[src/rtl/ram_arbiter_if.sv]
// Requester-side bundle of the two-port RAM arbiter.
// The master modport is the requester side; the slave modport is the arbiter.
interface ram_arbiter_if #(
  parameter int ADDR_W = 6,
  parameter int DATA_W = 8
);
  logic [1:0]        req;
  logic [1:0]        wr;
  logic [ADDR_W-1:0] addr0;
  logic [ADDR_W-1:0] addr1;
  logic [DATA_W-1:0] wdata0;
  logic [DATA_W-1:0] wdata1;
  logic [1:0]        gnt;
  logic [1:0]        done;
  logic [DATA_W-1:0] rdata0;
  logic [DATA_W-1:0] rdata1;
  logic              busy;

  modport master (
    output req, wr, addr0, addr1, wdata0, wdata1,
    input  gnt, done, rdata0, rdata1, busy
  );

  modport slave (
    input  req, wr, addr0, addr1, wdata0, wdata1,
    output gnt, done, rdata0, rdata1, busy
  );
endinterface

[src/rtl/ram_arbiter.sv]
// Round-robin arbiter sharing one synchronous RAM between fetch (0)
// and execute (1) ports; fixed 4-cycle IDLE/ISSUE/WAIT/DONE sequence.
module ram_arbiter #(
  parameter int ADDR_W = 6,
  parameter int DATA_W = 8
) (
  input  logic              clk,
  input  logic              rst_n,
  ram_arbiter_if.slave      bus,
  output logic [DATA_W-1:0] ram_data,
  output logic [ADDR_W-1:0] ram_addr,
  output logic              ram_we,
  input  logic [DATA_W-1:0] ram_x
);

  localparam logic [1:0] S_IDLE  = 2'd0;
  localparam logic [1:0] S_ISSUE = 2'd1;
  localparam logic [1:0] S_WAIT  = 2'd2;
  localparam logic [1:0] S_DONE  = 2'd3;

  logic [1:0]        state_q, state_d;
  logic              last_q, last_d;
  logic              wr_q, wr_d;
  logic [ADDR_W-1:0] addr_q, addr_d;
  logic [DATA_W-1:0] wdata_q, wdata_d;
  logic [DATA_W-1:0] rdata0_q, rdata0_d;
  logic [DATA_W-1:0] rdata1_q, rdata1_d;
  logic              win;
  logic              busy;

  // last_q doubles as the port being served while busy
  always_comb begin
    unique case (1'b1)
      bus.req == 2'b01: win = 1'b0;
      bus.req == 2'b10: win = 1'b1;
      default:          win = ~last_q;
    endcase
  end

  always_comb begin
    state_d  = state_q;
    last_d   = last_q;
    wr_d     = wr_q;
    addr_d   = addr_q;
    wdata_d  = wdata_q;
    rdata0_d = rdata0_q;
    rdata1_d = rdata1_q;
    unique case (state_q)
      S_IDLE: begin
        if (|bus.req) begin
          state_d = S_ISSUE;
          last_d  = win;
          wr_d    = bus.wr[win];
          addr_d  = win ? bus.addr1 : bus.addr0;
          wdata_d = win ? bus.wdata1 : bus.wdata0;
        end
      end
      S_ISSUE: state_d = S_WAIT;
      S_WAIT: begin
        state_d = S_DONE;
        if (!wr_q) begin
          if (last_q) rdata1_d = ram_x;
          else        rdata0_d = ram_x;
        end
      end
      S_DONE: state_d = S_IDLE;
    endcase
  end

  always_ff @(posedge clk) begin
    if (!rst_n) begin
      state_q  <= S_IDLE;
      last_q   <= 1'b1;
      wr_q     <= 1'b0;
      addr_q   <= '0;
      wdata_q  <= '0;
      rdata0_q <= '0;
      rdata1_q <= '0;
    end else begin
      state_q  <= state_d;
      last_q   <= last_d;
      wr_q     <= wr_d;
      addr_q   <= addr_d;
      wdata_q  <= wdata_d;
      rdata0_q <= rdata0_d;
      rdata1_q <= rdata1_d;
    end
  end

  assign busy       = (state_q != S_IDLE);
  assign bus.busy   = busy;
  assign bus.gnt    = (state_q == S_ISSUE) ?
                      (last_q ? 2'b10 : 2'b01) : 2'b00;
  assign bus.done   = (state_q == S_DONE) ?
                      (last_q ? 2'b10 : 2'b01) : 2'b00;
  assign bus.rdata0 = rdata0_q;
  assign bus.rdata1 = rdata1_q;
  assign ram_we     = (state_q == S_ISSUE) && wr_q;
  assign ram_addr   = busy ? addr_q : '0;
  assign ram_data   = busy ? wdata_q : '0;

endmodule

[src/flat_wrapper.sv]
// flat-port wrapper written by rule: the top's interface ports become plain ports
module ram_arbiter_flat 
#(
  parameter int ADDR_W = 6,
  parameter int DATA_W = 8
)
  (clk, rst_n, ram_data, ram_addr, ram_we, ram_x, bus_req, bus_wr, bus_addr0, bus_addr1, bus_wdata0, bus_wdata1, bus_gnt, bus_done, bus_rdata0, bus_rdata1, bus_busy);
  ram_arbiter_if #(.ADDR_W(ADDR_W), .DATA_W(DATA_W)) bus_i ();
  input  logic clk;
  input  logic rst_n;
  output logic [DATA_W-1:0] ram_data;
  output logic [ADDR_W-1:0] ram_addr;
  output logic ram_we;
  input  logic [DATA_W-1:0] ram_x;
  input wire logic [$bits(bus_i.req)-1:0] bus_req;
  input wire logic [$bits(bus_i.wr)-1:0] bus_wr;
  input wire logic [$bits(bus_i.addr0)-1:0] bus_addr0;
  input wire logic [$bits(bus_i.addr1)-1:0] bus_addr1;
  input wire logic [$bits(bus_i.wdata0)-1:0] bus_wdata0;
  input wire logic [$bits(bus_i.wdata1)-1:0] bus_wdata1;
  output wire logic [$bits(bus_i.gnt)-1:0] bus_gnt;
  output wire logic [$bits(bus_i.done)-1:0] bus_done;
  output wire logic [$bits(bus_i.rdata0)-1:0] bus_rdata0;
  output wire logic [$bits(bus_i.rdata1)-1:0] bus_rdata1;
  output wire logic [$bits(bus_i.busy)-1:0] bus_busy;
  assign bus_i.req = bus_req;
  assign bus_i.wr = bus_wr;
  assign bus_i.addr0 = bus_addr0;
  assign bus_i.addr1 = bus_addr1;
  assign bus_i.wdata0 = bus_wdata0;
  assign bus_i.wdata1 = bus_wdata1;
  assign bus_gnt = bus_i.gnt;
  assign bus_done = bus_i.done;
  assign bus_rdata0 = bus_i.rdata0;
  assign bus_rdata1 = bus_i.rdata1;
  assign bus_busy = bus_i.busy;
  ram_arbiter #(.ADDR_W(ADDR_W), .DATA_W(DATA_W)) u_core (.clk(clk), .rst_n(rst_n), .bus(bus_i), .ram_data(ram_data), .ram_addr(ram_addr), .ram_we(ram_we), .ram_x(ram_x));
endmodule
[config.mk]
export PLATFORM = asap7
export DESIGN_NAME = ram_arbiter_flat
export DESIGN_NICKNAME = d
export VERILOG_FILES = /design/src/rtl/ram_arbiter_if.sv /design/src/rtl/ram_arbiter.sv /design/src/flat_wrapper.sv
export SDC_FILE = /design/constraint.sdc
export NUM_CORES = 1
export LEC_CHECK = 0
export BUFFER_PORTS_ARGS = -buffer_cell BUFx2_ASAP7_75t_R
export CAP_MARGIN = 30
export CORE_ASPECT_RATIO = 0.9
export CORE_MARGIN = 1
export CORE_UTILIZATION = 50
export CORNER = BC
export CTS_CLUSTER_SIZE = 20
export DETAILED_ROUTE_END_ITERATION = 10
export PLACE_DENSITY = 0.82
export SYNTH_ARGS = -nofsm -noshare
export SYNTH_HDL_FRONTEND = slang
export SYNTH_SLANG_ARGS = --single-unit
[constraint.sdc]
# times in ps, capacitances in fF
create_clock -name clk -period 210 [get_ports clk]
set_input_delay 21 -clock clk [delete_from_list [all_inputs] [get_ports clk]]
set_output_delay 21 -clock clk [all_outputs]
set_load 1 [all_outputs]
==> results of run 1 <==
==> area by class of cell <==
cell class | instances | share of cell area
Timing Repair Buffer | 82 | 0.1950
Clock buffer | 7 | 0.02652
Multi-Input combinational cell | 124 | 0.3839
Sequential cell | 34 | 0.3164
Tap cell | 48 | 0.04467
Inverter | 24 | 0.03350
==> power groups by stage <==
stage	Combinational, uW	Sequential (uW)	Clock [uW]
6_report	189	305	179
5_1_grt	197	307	185
4_1_cts	189	305	179
3_5_place_dp	189	315	0
3_3_place_gp	188	315	0
2_1_floorplan	158	313	0
==> cells by family after synthesis <==
kind of cell	after synthesis	share of synthesized area
AND/OR/NAND/NOR	103	0.3831
buffers and inverters	40	0.1157
adder cells (fa/ha/maj)	2	0.01058
AO/OA/AOI/OAI	18	0.08461
XOR/XNOR	1	0.006463
flip-flops	34	0.3995
==> Yosys cell counts (all sizes together) <==
master / count / share of area
MAJ: 2 / 0.011
AND3: 5 / 0.018
NAND2: 31 / 0.11
OR3: 32 / 0.11
DFFHQN: 34 / 0.40
OR4: 2 / 0.0082
NOR2: 15 / 0.053
XOR2: 1 / 0.0065
OA211: 16 / 0.075
OAI21: 2 / 0.0094
INV: 24 / 0.042
AND2: 3 / 0.013
AND4: 15 / 0.069
BUF: 16 / 0.073
==> sequential cells by signal (all words and copies together) (netlist names) <==
signal,cells
u_core.last_q,1
u_core.bus.rdata1,8
u_core.state_q,2
u_core.wdata_q,8
u_core.addr_q,6
u_core.bus.rdata0,8
u_core.wr_q,1
==> metrics by stage <==
stage | instances | hold slack, ps
finish | 319 | 2.111
global route | 319 | 0.07915
CTS | 319 | 1.657
detailed placement | 312 | 44.56
global placement | 312 | 44.51
floorplan | 198 | 32.08
==> layer usage <==
layer | global-route usage | wire [microns] | part of all wire | up-vias
M6 | 0 | 0 | 0 | 0
M7 | 0 | 0 | 0 | -
M5 | 0.04422 | 36 | 0.071 | 0
M3 | 0.1339 | 210 | 0.42 | 129
M1 | - | - | - | 805
M2 | 0.1617 | 190 | 0.38 | 984
M4 | 0.04028 | 68 | 0.13 | 42
==> path summary, 6_finish.rpt <==
check	from	end	slack (ps)	cells past startpoint
worst min register to register	u_core.wr_q	u_core.wr_q	47	2
worst max register to register	u_core.state_q[0]	u_core.wdata_q[3]	32	5
worst max-delay path	u_core.state_q[0]	u_core.wdata_q[3]	32	5
worst min-delay path	ram_x[0]	u_core.bus.rdata1[0]	2	2
==> critical path, stage by stage, from the launching register on <==
cell and delay, ps:
DFFHQNx1 51, AND2x4 31, OAI21x1 13, BUFx6f 24, OR3x1 18, AND4x2 25
==> flow_summary.json, run 1 <==
{
  "clkTransAtPathRegs_ps": 25,
  "post-route-period-util": 0.8478,
  "synth_cell_type_count": 19,
  "fin_nets": 313,
  "grt_use_total": 0.07679,
  "hold_path.class": "in2reg",
  "syn_area_sq_um": 24.82,
  "cts.repair.resized": 0,
  "pwr-share-seq": 0.454,
  "slew_headroom": 0.7355,
  "min_period_ps": 178.0,
  "hold_viol": 0,
  "firstDrtPassIters": 3,
  "skew_ps": 3.547,
  "area_delta_synth_final_pct": 26.26,
  "num_vias": 1960,
  "ant_nets": 0,
  "multiInputGateArea_sq_um": 12.03,
  "die_h_microns": 8.683,
  "cts.sinks": 34,
  "finalSetupViolations": 0,
  "slew_viol_final": 0,
  "grt_max_degree": 35,
  "rsz0062_at_grt": "false",
  "cts_setup_buffers": 0,
  "cap_viol_max_count": 0,
  "port_buffers": 77,
  "die_w_microns": 9.425,
  "cp-end-kind": "flip-flop",
  "dpl_cell_area_sq_um": 30.50,
  "insertion_delay_ps": 38,
  "fillers": 294,
  "grt_pass1_wl_microns": 809,
  "core-area_sq_um": 47.94,
  "synth_nets": 240,
  "cts_root_buf": "BUFx2",
  "worstSetupPathType": "reg2reg",
  "vias_per_cell": 6.144,
  "worstPathArrival_ps": 207,
  "holdBufCountCts": 0,
  "ys_seq_area_frac": 0.3995,
  "p_comb_frac": 0.281,
  "run_status": "completed",
  "irDropWorstVdd_mv": 4.280,
  "worst_pin_slew_ps": 84.65,
  "grt_pass1_vias": 1922,
  "worst_slack_ps": 31.95,
  "place_congestion": 0.5220,
  "dp_hpwl_microns": 375.4,
  "required_ps": 239,
  "clock.fmax_ghz": 5.616,
  "drt_iter0_drc": 42,
  "timing.setup.tns_ps": 0,
  "layout_commonest_cell": "BUFx2",
  "seq_area_sq_um": 9.914,
  "post_drt_wl_per_cell_microns": 1.586,
  "synth_cells": 198,
  "syn_avg_cell_area_sq_um": 0.1253,
  "cts_tree": "built",
  "startpoint_type": "flip-flop",
  "die_area_sq_um": 81.84,
  "power.share.switching": 0.2909,
  "drc": 0,
  "grt_overflow": 0,
  "total_power_uw": 672.6,
  "cts_buffers": 5,
  "dp_worst_setup_slack_ps": 32.03,
  "rows": 24,
  "pwr-share-clk": 0.265,
  "final_cell_mix": "BUFx2, DFFHQNx1, OR3x1, NAND2x1, INVx1",
  "cts_max_path_buffers": 2,
  "io_pins": 78,
  "drive_above_1_share": 0.4576,
  "htree_levels": 2,
  "utilization": 0.6536,
  "ys_ff_latch": 34,
  "crit_fanout": 32,
  "powerDensity_nw_per_um2": 21470,
  "design_area_sq_um": 31.33,
  "routed_wl_microns": 506,
  "antenna_cells": 0,
  "p_switching_uw": 195.6,
  "p_leak_uw": 0.02006,
  "ys_warn_count": 1,
  "intPower_uw": 476.9,
  "start_util": 0.5176
}
(Power assumes the default switching activity.)
==> inputs of run 2 (changes only) <==
--- a/config.mk
+++ b/config.mk
@@ -9,11 +9,11 @@
 export CAP_MARGIN = 30
 export CORE_ASPECT_RATIO = 0.9
 export CORE_MARGIN = 1
-export CORE_UTILIZATION = 50
+export CORE_UTILIZATION = 45
 export CORNER = BC
 export CTS_CLUSTER_SIZE = 20
 export DETAILED_ROUTE_END_ITERATION = 10
-export PLACE_DENSITY = 0.82
+export PLACE_DENSITY = 0.78
 export SYNTH_ARGS = -nofsm -noshare
 export SYNTH_HDL_FRONTEND = slang
 export SYNTH_SLANG_ARGS = --single-unit
==> constraint.sdc (replaced) <==
# times in ps, capacitances in fF
create_clock -name clk -period 150 [get_ports clk]
set_input_delay 15 -clock clk [delete_from_list [all_inputs] [get_ports clk]]
set_output_delay 15 -clock clk [all_outputs]
set_load 1 [all_outputs]
==> flow_summary.json, run 2 (synthesis gave the netlist of run 1 again) <==
{
  "final_cell_mix": "BUFx2, DFFHQNx1, OR3x1, BUFx3, INVx1",
  "post-route-period-util": 1.104,
  "grt_pass1_wl_microns": 866,
  "worstSetupPathType": "reg2reg",
  "firstDrtPassIters": 3,
  "fillers": 268,
  "skew_ps": 2.607,
  "ant_nets": 0,
  "violations": "setup timing",
  "drc": 0,
  "antenna_cells": 0,
  "p_leak_uw": 0.02591,
  "gr-usage-m3": 0.1421,
  "slew_headroom": 0.7300,
  "cts_max_path_buffers": 2,
  "io_pins": 78,
  "crit_fanout": 8,
  "cap_viol_max_count": 0,
  "irDropWorstVdd_mv": 8.467,
  "grtUsagem4": 0.03182,
  "port_buffers": 77,
  "insertion_delay_ps": 38,
  "cp-startpoint": "u_core.state_q[0]",
  "grt_overflow": 0,
  "worstPathArrival_ps": 198,
  "worst_slack_ps": -15.55,
  "die_h_microns": 9.044,
  "cts_tree": "built",
  "die_area_sq_um": 88.88,
  "fin_nets": 343,
  "drive_above_1_share": 0.6060,
  "clock.fmax_ghz": 6.041,
  "worst-path-buf-inv": 4,
  "cts_root_buf": "BUFx2",
  "place_congestion": 0.5350,
  "area_delta_synth_final_pct": 49.59,
  "vias_per_cell": 6.182,
  "powerDensity_nw_per_um2": 31700,
  "timing.setup.tns_ps": -667.3,
  "finalSetupViolations": 52,
  "holdWs_ps": 2.970,
  "rows": 25,
  "cp-end-kind": "flip-flop",
  "slew_viol_final": 0,
  "slowest_delay_ps": 48,
  "die_w_microns": 9.827,
  "path_delay_family": "buffers and inverters",
  "num_vias": 2176,
  "crit_path_cell_trace": "BUFx6f -> INVx4 -> BUFx3 -> OR4x1 -> BUFx6f -> NAND2x1 -> OA211x2",
  "cts_buffers": 5,
  "core-area_sq_um": 52.49,
  "htree_levels": 2,
  "top_usage_layer": "M2",
  "min_period_ps": 165.5,
  "post_drt_wl_per_cell_microns": 1.693,
  "grt_max_degree": 35,
  "hold_viol": 0,
  "startpoint_type": "flip-flop",
  "layout_commonest_cell": "BUFx2",
  "grt_pass1_vias": 2064,
  "dp_hpwl_microns": 370.5,
  "crit-reg2reg-launch": "u_core.state_q[0]",
  "grt_use_total": 0.07550,
  "hold_start": "bus_addr1[1]",
  "routed_wl_microns": 596,
  "run_status": "finished with violations",
  "slowest_stage": "DFFHQNx2",
  "rsz0062_at_grt": "true",
  "clkTransAtPathRegs_ps": 26,
  "m2_usage": 0.1585,
  "required_ps": 182,
  "worst_pin_slew_ps": 86.41,
  "cpMostUsedCell": "BUFx6f",
  "start_util": 0.4728,
  "cts.sinks": 34,
  "utilization": 0.7072,
  "r2r_setup_slack_ps": -16,
  "drt_iter0_drc": 38,
  "hold_path.class": "in2reg"
}
[run 2: report_power, final]
part	internal (uW)	leakage, uW	switching [uW]	total [uW]
clock network	226	0.00118	131	357
registers	397	0.00553	41.1	438
logic	212	0.0192	170	382
total	834	0.0259	343	1180
[run 2: path summary, 6_finish.rpt]
| check | endpoint | depth (start not counted) |
|---|---|---|
| setup reg to reg | u_core.bus.rdata1[5] | 7 |
| hold / removal | u_core.addr_q[1] | 3 |
| setup / recovery | u_core.bus.rdata1[5] | 7 |
| hold reg to reg | u_core.wr_q | 2 |
[run 2: tightest hold or removal path, cell delays in order]
cell and delay [ps]:
BUFx2 10, OR3x1 17, AND4x2 12
[run 2: repair_timing]
item / in CTS / in global routing
cloned: 1 / 6
hold endpoints to repair: 16 / 2
setup endpoints to repair: 34 / 51
setup buffers: 4 / 2
pin swaps: 26 / 2
hold buffers: 8 / 2
resized for setup: 32 / 33
[run 2: final cells by class]
cell class,count,area (sq um),share of cell area
Multi-Input combinational cell,126,13.72,0.3696
Sequential cell,34,9.929,0.2675
Clock inverter,1,0.07290,0.001964
Tap cell,50,1.458,0.03928
Inverter,24,1.137,0.03064
Timing Repair Buffer,110,9.564,0.2577
Clock buffer,7,1.239,0.03339
[run 2: layer usage]
metal / share of wire / wire length [microns]
M3: 0.46 / 276
M5: 0.067 / 40
M7: 0 / 0
M2: 0.37 / 219
M4: 0.10 / 60
M6: 0 / 0
[run 2: per-stage QoR]
stage / std cells / setup slack [ps] / cell area [sq um] / power [uW]
final: 352 / -15.55 / 37.12 / 1177
after global routing: 352 / -21.31 / 37.12 / 1207
after CTS: 342 / -15.73 / 34.54 / 1107
after detailed placement: 321 / -3.746 / 31.49 / 726.9
after global placement: 321 / -2.042 / 31.49 / 725.1
after floorplan: 198 / -15.53 / 25.08 / 662.0
==> inputs of run 3 (changes only) <==
--- a/config.mk
+++ b/config.mk
@@ -14,6 +14,7 @@
 export CTS_CLUSTER_SIZE = 20
 export DETAILED_ROUTE_END_ITERATION = 10
 export PLACE_DENSITY = 0.78
+export SKIP_LAST_GASP = 1
 export SYNTH_ARGS = -nofsm -noshare
 export SYNTH_HDL_FRONTEND = slang
 export SYNTH_SLANG_ARGS = --single-unit
==> flow_summary.json, run 3 (synthesis gave the netlist of run 1 again) <==
{
  "skew_ps": 2.871,
  "dp_hpwl_microns": 370.5,
  "run_status": "finished with violations",
  "crit-reg2reg-launch": "u_core.state_q[0]",
  "drive_above_1_share": 0.5967,
  "drt-m2-wl_microns": 219,
  "fin_nets": 346,
  "layout.cells.non_filler": 355,
  "cts_buffers": 5,
  "timing.setup.tns_ps": -636.5,
  "reg2reg_depth": 7,
  "clock.fmax_ghz": 6.017,
  "cp-startpoint": "u_core.state_q[1]",
  "utilization": 0.7028,
  "routed-wl-m3_microns": 283,
  "clkTransAtPathRegs_ps": 27,
  "antenna_cells": 0,
  "grt_use_total": 0.07542,
  "dp_worst_setup_slack_ps": -3.746,
  "grt_pass1_vias": 2086,
  "io_pins": 78,
  "cts_max_path_buffers": 2,
  "cts_tree": "built",
  "vias_per_cell": 6.146,
  "insertion_delay_ps": 38,
  "layout_commonest_cell": "BUFx2",
  "worst_slack_ps": -16.21,
  "dpl.cell_count": 321,
  "firstDrtPassIters": 4,
  "violations": "setup timing",
  "die_w_microns": 9.827,
  "irDropWorstVdd_mv": 8.641,
  "required_ps": 135,
  "cts_root_buf": "BUFx2",
  "place_congestion": 0.5350,
  "r2r_setup_slack_ps": -16,
  "finalSetupViolations": 52,
  "min_period_ps": 166.2,
  "seq_area_sq_um": 9.929,
  "drc": 0,
  "routed_wl_microns": 605,
  "crit_fanout": 8,
  "num_vias": 2182,
  "slew_headroom": 0.7253,
  "powerDensity_nw_per_um2": 31590,
  "fillers": 277,
  "grt_pass1_wl_microns": 867,
  "post_drt_wl_per_cell_microns": 1.704,
  "port_buffers": 77,
  "hold_start": "bus_addr1[4]",
  "grt_max_degree": 35,
  "core-area_sq_um": 52.49,
  "p_leak_uw": 0.02559,
  "total_power_uw": 1165,
  "die_h_microns": 9.044,
  "die_area_sq_um": 88.88,
  "drt_iter0_drc": 57,
  "post-route-period-util": 1.108,
  "start_util": 0.4728,
  "cts.sinks": 34,
  "rows": 25,
  "cap_viol_max_count": 0,
  "worst_pin_slew_ps": 87.90,
  "slew_viol_final": 0,
  "area_delta_synth_final_pct": 48.65,
  "crit_end": "ram_data[5]",
  "final_cell_mix": "BUFx2, DFFHQNx1, OR3x1, BUFx3, INVx1",
  "hold_viol": 0,
  "ant_nets": 0,
  "startpoint_type": "flip-flop",
  "rsz0062_at_grt": "true",
  "worstSetupPathType": "reg2out",
  "multiInputGateArea_sq_um": 13.49,
  "r2r_end": "u_core.bus.rdata0[0]",
  "hold_path.class": "in2reg",
  "htree_levels": 2,
  "worstPathArrival_ps": 151,
  "dr_wl_m4_microns": 62,
  "cp-end-kind": "output port",
  "grt_overflow": 0
}
[run 3: cell type report]
cell class              instances  share of cell area
multi-input cells             126              0.3656
flip-flops and latches         34              0.2692
repair buffers                113              0.2597
well taps                      50             0.03953
clock buffers                   7             0.03360
inverters                      24             0.03043
clock inverters                 1            0.001976
[run 3: how the worst min path moves through the flow]
stage / end / cells after the start
5_1_grt: u_core.addr_q[4] / 3
3_3_place_gp: u_core.bus.rdata0[6] / 2
4_1_cts: u_core.wdata_q[5] / 3
2_1_floorplan: u_core.bus.rdata0[1] / 1
3_5_place_dp: u_core.bus.rdata0[6] / 2
6_report: u_core.addr_q[4] / 3
[run 3: stage by stage]
step	instance area, sq um	hold slack [ps]
floorplan	25.08	25.71
global route	36.89	-0.09804
finish	36.89	1.485
CTS	34.39	0.7950
detailed placement	31.49	38.49
global placement	31.49	38.33
[run 3: worst max-delay path, stage by stage, from the launching register on]
cell	delay (ps)
DFFHQNx1	46
AND2x4	22
BUFx12f	15
NOR2x1	9
BUFx2	15
[run 3: power by group]
group	total [uW]	internal, uW	leakage, uW	switching [uW]
Clock	357	226	0.00118	131
Sequential	436	397	0.00553	39.2
Combinational	373	207	0.0189	166
Total	1170	829	0.0256	336
[run 3: metal layers]
layer / vias up / track usage / part of all wire
M6: 0 / 0 / 0
M7: - / 0 / 0
M3: 158 / 0.1436 / 0.47
M1: 876 / - / -
M4: 53 / 0.03227 / 0.10
M5: 0 / 0.03671 / 0.064
M2: 1095 / 0.1568 / 0.36
[run 3: what timing repair did]
action                                  CTS  global route
pin swaps                                 2             2
hold buffers                              8             5
endpoints found under the setup margin   34            51
endpoints found under the hold margin    16             3
setup buffers                             4             2
gates cloned                              1             6
resized for setup                        22            33
